===== src/rtl/ram_pkg.sv =====
// Shared types and constants for the frame-capture buffer.
// The parity helper is only referenced when RAM_PARITY_EN is defined.
package ram_pkg;

    localparam int ADDR_W = 5;
    localparam int DEPTH  = 32;

    typedef enum logic [1:0] {
        IDLE    = 2'd0,
        ARM     = 2'd1,
        CAPTURE = 2'd2,
        DRAIN   = 2'd3
    } state_t;

    // Even parity bit: makes the total count of ones, parity bit included, even.
    function automatic logic even_par(input logic [63:0] data);
        return ^data;
    endfunction

endpackage


===== src/rtl/ram_store.sv =====
// Single-clock storage array: synchronous write port, asynchronous read port.
module ram_store
    import ram_pkg::*;
#(
    parameter int W = 8
) (
    input  logic              clk,
    input  logic              we,
    input  logic [ADDR_W-1:0] waddr,
    input  logic [W-1:0]      wdata,
    input  logic [ADDR_W-1:0] raddr,
    output logic [W-1:0]      rdata
);

    logic [W-1:0] mem_r [DEPTH];

    // Write port; contents are deliberately not cleared by reset.
    always_ff @(posedge clk) begin
        if (we) begin
            mem_r[waddr] <= wdata;
        end
    end

    assign rdata = mem_r[raddr];

endmodule


===== src/rtl/ram_frame_capture.sv =====
// Captures one address-aligned 32-word frame, then drains it over valid/ready.
// Optional feature macro: RAM_PARITY_EN (stores and checks a per-word even parity bit).
module ram_frame_capture
    import ram_pkg::*;
#(
    parameter int DATA_W = 8
) (
    input  logic              clk,
    input  logic              res,
    input  logic [ADDR_W-1:0] addr_in,
    input  logic              start,
    input  logic [DATA_W-1:0] din,
    output logic              busy,
    output logic              frame_done,
    output logic              sync_err,
    output logic [DATA_W-1:0] dout,
    output logic              dout_valid,
    input  logic              dout_ready,
    output logic [5:0]        rd_count,
    output logic              par_err
);

`ifdef RAM_PARITY_EN
    localparam int SW = DATA_W + 1;
`else
    localparam int SW = DATA_W;
`endif

    state_t            state_r;
    logic [ADDR_W-1:0] exp_addr_r;
    logic [ADDR_W-1:0] rd_ptr_r;
    logic              we_s;
    logic              load_s;
    logic              hs_s;
    logic [SW-1:0]     wdata_s;
    logic [SW-1:0]     rdata_s;

`ifdef RAM_PARITY_EN
    assign wdata_s = {even_par(64'(din)), din};
`else
    assign wdata_s = din;
`endif

    assign hs_s = dout_valid && dout_ready;
    assign busy = (state_r != IDLE);

    // Write enable for the capture path and dout reload strobe for the drain path.
    always_comb begin
        we_s   = 1'b0;
        load_s = 1'b0;
        case (state_r)
            ARM: begin
                we_s = (addr_in == 5'd0);
            end
            CAPTURE: begin
                we_s   = (addr_in == exp_addr_r);
                load_s = we_s && (addr_in == 5'd31);
            end
            DRAIN: begin
                load_s = hs_s && (rd_count != 6'd31);
            end
            default: begin
                we_s   = 1'b0;
                load_s = 1'b0;
            end
        endcase
    end

    ram_store #(.W(SW)) u_store (
        .clk   (clk),
        .we    (we_s),
        .waddr (addr_in),
        .wdata (wdata_s),
        .raddr (rd_ptr_r),
        .rdata (rdata_s)
    );

    // Capture/drain sequencer with registered status and stream outputs.
    always_ff @(posedge clk) begin
        if (res) begin
            state_r    <= IDLE;
            exp_addr_r <= 5'd0;
            rd_ptr_r   <= 5'd0;
            rd_count   <= 6'd0;
            dout       <= '0;
            dout_valid <= 1'b0;
            frame_done <= 1'b0;
            sync_err   <= 1'b0;
        end else begin
            frame_done <= 1'b0;
            sync_err   <= 1'b0;
            if (load_s) begin
                dout     <= rdata_s[DATA_W-1:0];
                rd_ptr_r <= rd_ptr_r + 5'd1;
            end
            case (state_r)
                IDLE: begin
                    if (start) begin
                        state_r  <= ARM;
                        rd_count <= 6'd0;
                        rd_ptr_r <= 5'd0;
                    end
                end
                ARM: begin
                    if (we_s) begin
                        exp_addr_r <= 5'd1;
                        state_r    <= CAPTURE;
                    end
                end
                CAPTURE: begin
                    if (we_s) begin
                        exp_addr_r <= exp_addr_r + 5'd1;
                        if (load_s) begin
                            state_r    <= DRAIN;
                            frame_done <= 1'b1;
                            dout_valid <= 1'b1;
                        end
                    end else begin
                        sync_err <= 1'b1;
                        state_r  <= ARM;
                    end
                end
                DRAIN: begin
                    if (hs_s) begin
                        rd_count <= rd_count + 6'd1;
                        if (rd_count == 6'd31) begin
                            dout_valid <= 1'b0;
                            state_r    <= IDLE;
                        end
                    end
                end
                default: begin
                    state_r <= IDLE;
                end
            endcase
        end
    end

`ifdef RAM_PARITY_EN
    logic dout_par_r;

    // Track the stored parity of the presented word; flag (sticky) on mismatch at handshake.
    always_ff @(posedge clk) begin
        if (res) begin
            dout_par_r <= 1'b0;
            par_err    <= 1'b0;
        end else begin
            if (load_s) begin
                dout_par_r <= rdata_s[DATA_W];
            end
            if (state_r == IDLE && start) begin
                par_err <= 1'b0;
            end else if (state_r == DRAIN && hs_s && (even_par(64'(dout)) != dout_par_r)) begin
                par_err <= 1'b1;
            end
        end
    end
`else
    assign par_err = 1'b0;
`endif

endmodule

===== config.mk =====
export PLATFORM = ihp-sg13g2
export DESIGN_NAME = ram_frame_capture
export DESIGN_NICKNAME = d
export VERILOG_FILES = /design/src/rtl/ram_pkg.sv /design/src/rtl/ram_store.sv /design/src/rtl/ram_frame_capture.sv
export SDC_FILE = /design/constraint.sdc
export NUM_CORES = 1
export LEC_CHECK = 0
export BUFFER_PORTS_ARGS = -buffer_cell sg13g2_buf_1
export CAP_MARGIN = 10
export CORE_UTILIZATION = 44
export DETAILED_ROUTE_END_ITERATION = 12
export PLACE_DENSITY = 0.61
export SETUP_SLACK_MARGIN = 0.15
export SYNTH_ARGS = -nofsm -noshare
export SYNTH_HDL_FRONTEND = slang
export SYNTH_SLANG_ARGS = --single-unit

===== constraint.sdc =====
create_clock -name clk -period 1.6 [get_ports clk]
set_clock_uncertainty 0.05 [all_clocks]
set_input_delay 0.32 -clock clk [delete_from_list [all_inputs] [get_ports clk]]
set_output_delay 0.32 -clock clk [all_outputs]
set_load 0.05 [all_outputs]

==> results by group <==
Run status
  – Status: completed

Layout
  – N_diodes: 0
  – Layout filler cell count: 2972
  – Share of layout cells above drive strength 1: ~15%
  – Most frequent cells in the layout: tiehi (285), dfrbpq_1 (276), mux2_1 (258), buf_1 (148), buf_8 (65)
  – Final net count: roughly 1.6k
  – Util after Layout: between 50% and 60%
  – Area Growth Syn to Fin: 22.8%
  – Design Area, Final: between 30000 and 40000 um^2
  – Commonest non-fill, non-tap cell in the layout: tiehi

GRT
  – First-pass GRT wire length: about 74000 um
  – Initial antenna violation count: 0
  – GRT overflow: 0
  – Vias in the first global route: 9901
  – Pin count of the biggest net entering global routing: 9
  – Total Routing Usage GR: ~8.5%

Clock tree
  – Clock sink total: 285
  – Max clock buf depth: 3
  – Clk slew on worst S/H paths: 0.02 ns
  – Clock Latency Late Sink: 0.31 ns
  – Hold_buf cts: 0
  – CTS tree: built
  – Depth of the CTS H-tree: 3
  – CTS root buf: buf_8
  – Number of CTS-inserted buffers: 45

Yosys
  – Gate Count Post-Synth: roughly 1.1k
  – Synth warn: 1
  – Ys flop type: dfrbpq_1
  – Post-synth top area share: a little over half
  – Yosys reg bits: around 290
  – Post-synthesis simple-gate area fraction: under 10%
  – Mean Syn Cell Area: 23.2 um^2
  – Compound-Gate Fraction of Synth Area: under 10%
  – Leading area contributor after synthesis: dfrbpq_1
  – Mux share of post-synthesis cell area: approximately 26%
  – Sequential share of the synthesized area: between 50 and 60%
  – Synth Cell Area: 25700 um^2
  – Main combinational cell family by area after synthesis: multiplexers
  – Synth top area cells: dfrbpq_1 (54%), mux2_1 (18%), mux4_1 (6.2%)
  – Library cells used by synthesis: 43
  – Xor/xnor share of the synthesized area: less than 1%

Timing
  – Final Hold Fails: 0
  – Slew HR: 83.4%
  – Crit share post-route: 93.6%
  – Final setup viols: 0
  – Worst hold margin: 0.264 ns
  – Worst slew pin tran: 0.416 ns
  – Fmax achieved: about 670 MHz
  – Setup TNS: 0 ns
  – Pins over their fanout limit: 0
  – Post-layout min period: about 1.5 ns
  – Unrepaired setup endpoints after global routing: true
  – Pins over their slew limit: 0

Worst setup path
  – Startpoint class of the critical path: flip-flop
  – Critical Path Max Stage Delay: 0.19 ns
  – CP most frequent cell: and2_2
  – Critical path's slowest cell: dfrbpq_2
  – CP Class: flip-flop to flip-flop
  – Critical Path AT: between 1.5 and 2 ns
  – Worst-path fanout max: 5
  – Worst path cell trace: xor2_1, nor4_2, buf_2, and2_2, buf_1, and2_2, nand2_2, buf_8, mux2_1
  – R2R cell count: 9
  – Data required, critical path: around 1.7 ns
  – Crit end category: flip-flop

Floorplan
  – Die height: approximately 280 um
  – FP Rows: 63
  – Die area: roughly 77000 um^2
  – Core area: about 57000 um^2
  – I/O Pins: 36
  – Initial Util: approximately 45%
  – Die Wd: about 280 um
  – Well Taps: 0

Pwr
  – Pwr dens: roughly 520 nW/um^2
  – Leakage Power: ~1800 nW
  – Pwr Total: 16.4 mW
  – Max VDD drop: 6650 uV

Drt
  – 1st-iter DRT viols: 460
  – Pre-antenna DRT Iters: 5
  – Avg WL per Cell: 31.6 um
  – DRC Markers: 0
  – Antenna-violating nets left: 0
  – Routed Wire Length: 49800 um
  – Drt via density: between 5 and 6
  – Vias: approximately 9.2k

Job
  – Max Cap Viol: 0

Placement
  – Post-place instance area: ~29000 um^2
  – Placer Congestion: about 0.47
  – Port Buf Inserts: 34
  – Hpwl dp: 37000 um

Min path
  – Worst min path class: flip-flop to flip-flop
  – Hold depth: 1
metrics by stage:
stage / worst slack, ns / instances
floorplan: 0.0154 / 1393
global placement: -0.0907 / 1485
detailed placement: -0.0953 / 1485
CTS: 0.0793 / 1540
global route: 0.0224 / 1576
finish: 0.103 / 1576
power by group:
group          internal, mW  switching [mW]  total [mW]
clock network          4.08            2.15        6.23
logic                 0.140           0.282       0.422
registers              9.73          0.0183        9.75
worst max-delay path, delay by kind of cell, from the launching register on:
family        cells  cell delay [ns]
buf+inv           3             0.34
xor+xnor          1             0.11
simple gates      4             0.55
flops             1             0.19
mux               1             0.14
per-layer routing:
| metal | wire length (um) | track usage [%] |
|---|---|---|
| Metal2 | 25800 | 20.2 |
| Metal3 | 22700 | 14.2 |
| Metal4 | 1330 | 0.327 |
| Metal5 | 0 | 0 |
cells by family (layout without fill, tap and decap cells):
group,after synthesis,after routing
DFF,285,285
other,2,286
buffers and inverters,140,323
AOI/OAI and AO/OA,116,116
and+or+nand+nor,244,244
muxes,315,315
xor gates and xnor gates,7,7
final timing paths:
kind | end | slack (ns) | from
worst max-delay path | u_store.mem_r[6][2] | 0.10 | exp_addr_r[1]
worst min-delay path | u_store.mem_r[19][0] | 0.26 | u_store.mem_r[19][0]
worst max register to register | u_store.mem_r[6][2] | 0.10 | exp_addr_r[1]
worst min register to register | u_store.mem_r[19][0] | 0.26 | u_store.mem_r[19][0]
cell type report:
type                            count  area (um^2)  share of cell area, %
Tie cell                          286         2080                   6.58
Sequential cell                   285        14000                   44.3
Timing Repair Buffer              253         3070                   9.73
Inverter                           20          109                  0.345
Multi-Input combinational cell    682        10300                   32.6
Clock buffer                       50         2050                   6.50
synthesized netlist by cell type (all sizes together) (14+ instances only):
master / n
nand3: 23
nor3: 22
dfrbpq: 285
nand2b: 42
buf: 116
nand2: 41
mux4: 42
mux2: 273
inv: 20
o21ai: 60
a21oi: 27
nor2: 54
a221oi: 14
flip-flops by register name, summed over array words and instances, names as in the netlist:
name,count
exp_addr_r,5
rd_ptr_r,5
dout_valid,1
u_store.mem_r,256
sync_err,1
state_r,2
dout,8
frame_done,1
rd_count,6
what timing repair did:
action / in CTS / in global routing
hold endpoints to repair: 0 / 0
setup buffers: 5 / 36
setup endpoints to repair: 212 / 265
resized for setup: 36 / 70
pin swaps: 14 / 44
No activity file was read; power rests on OpenSTA's default activity.
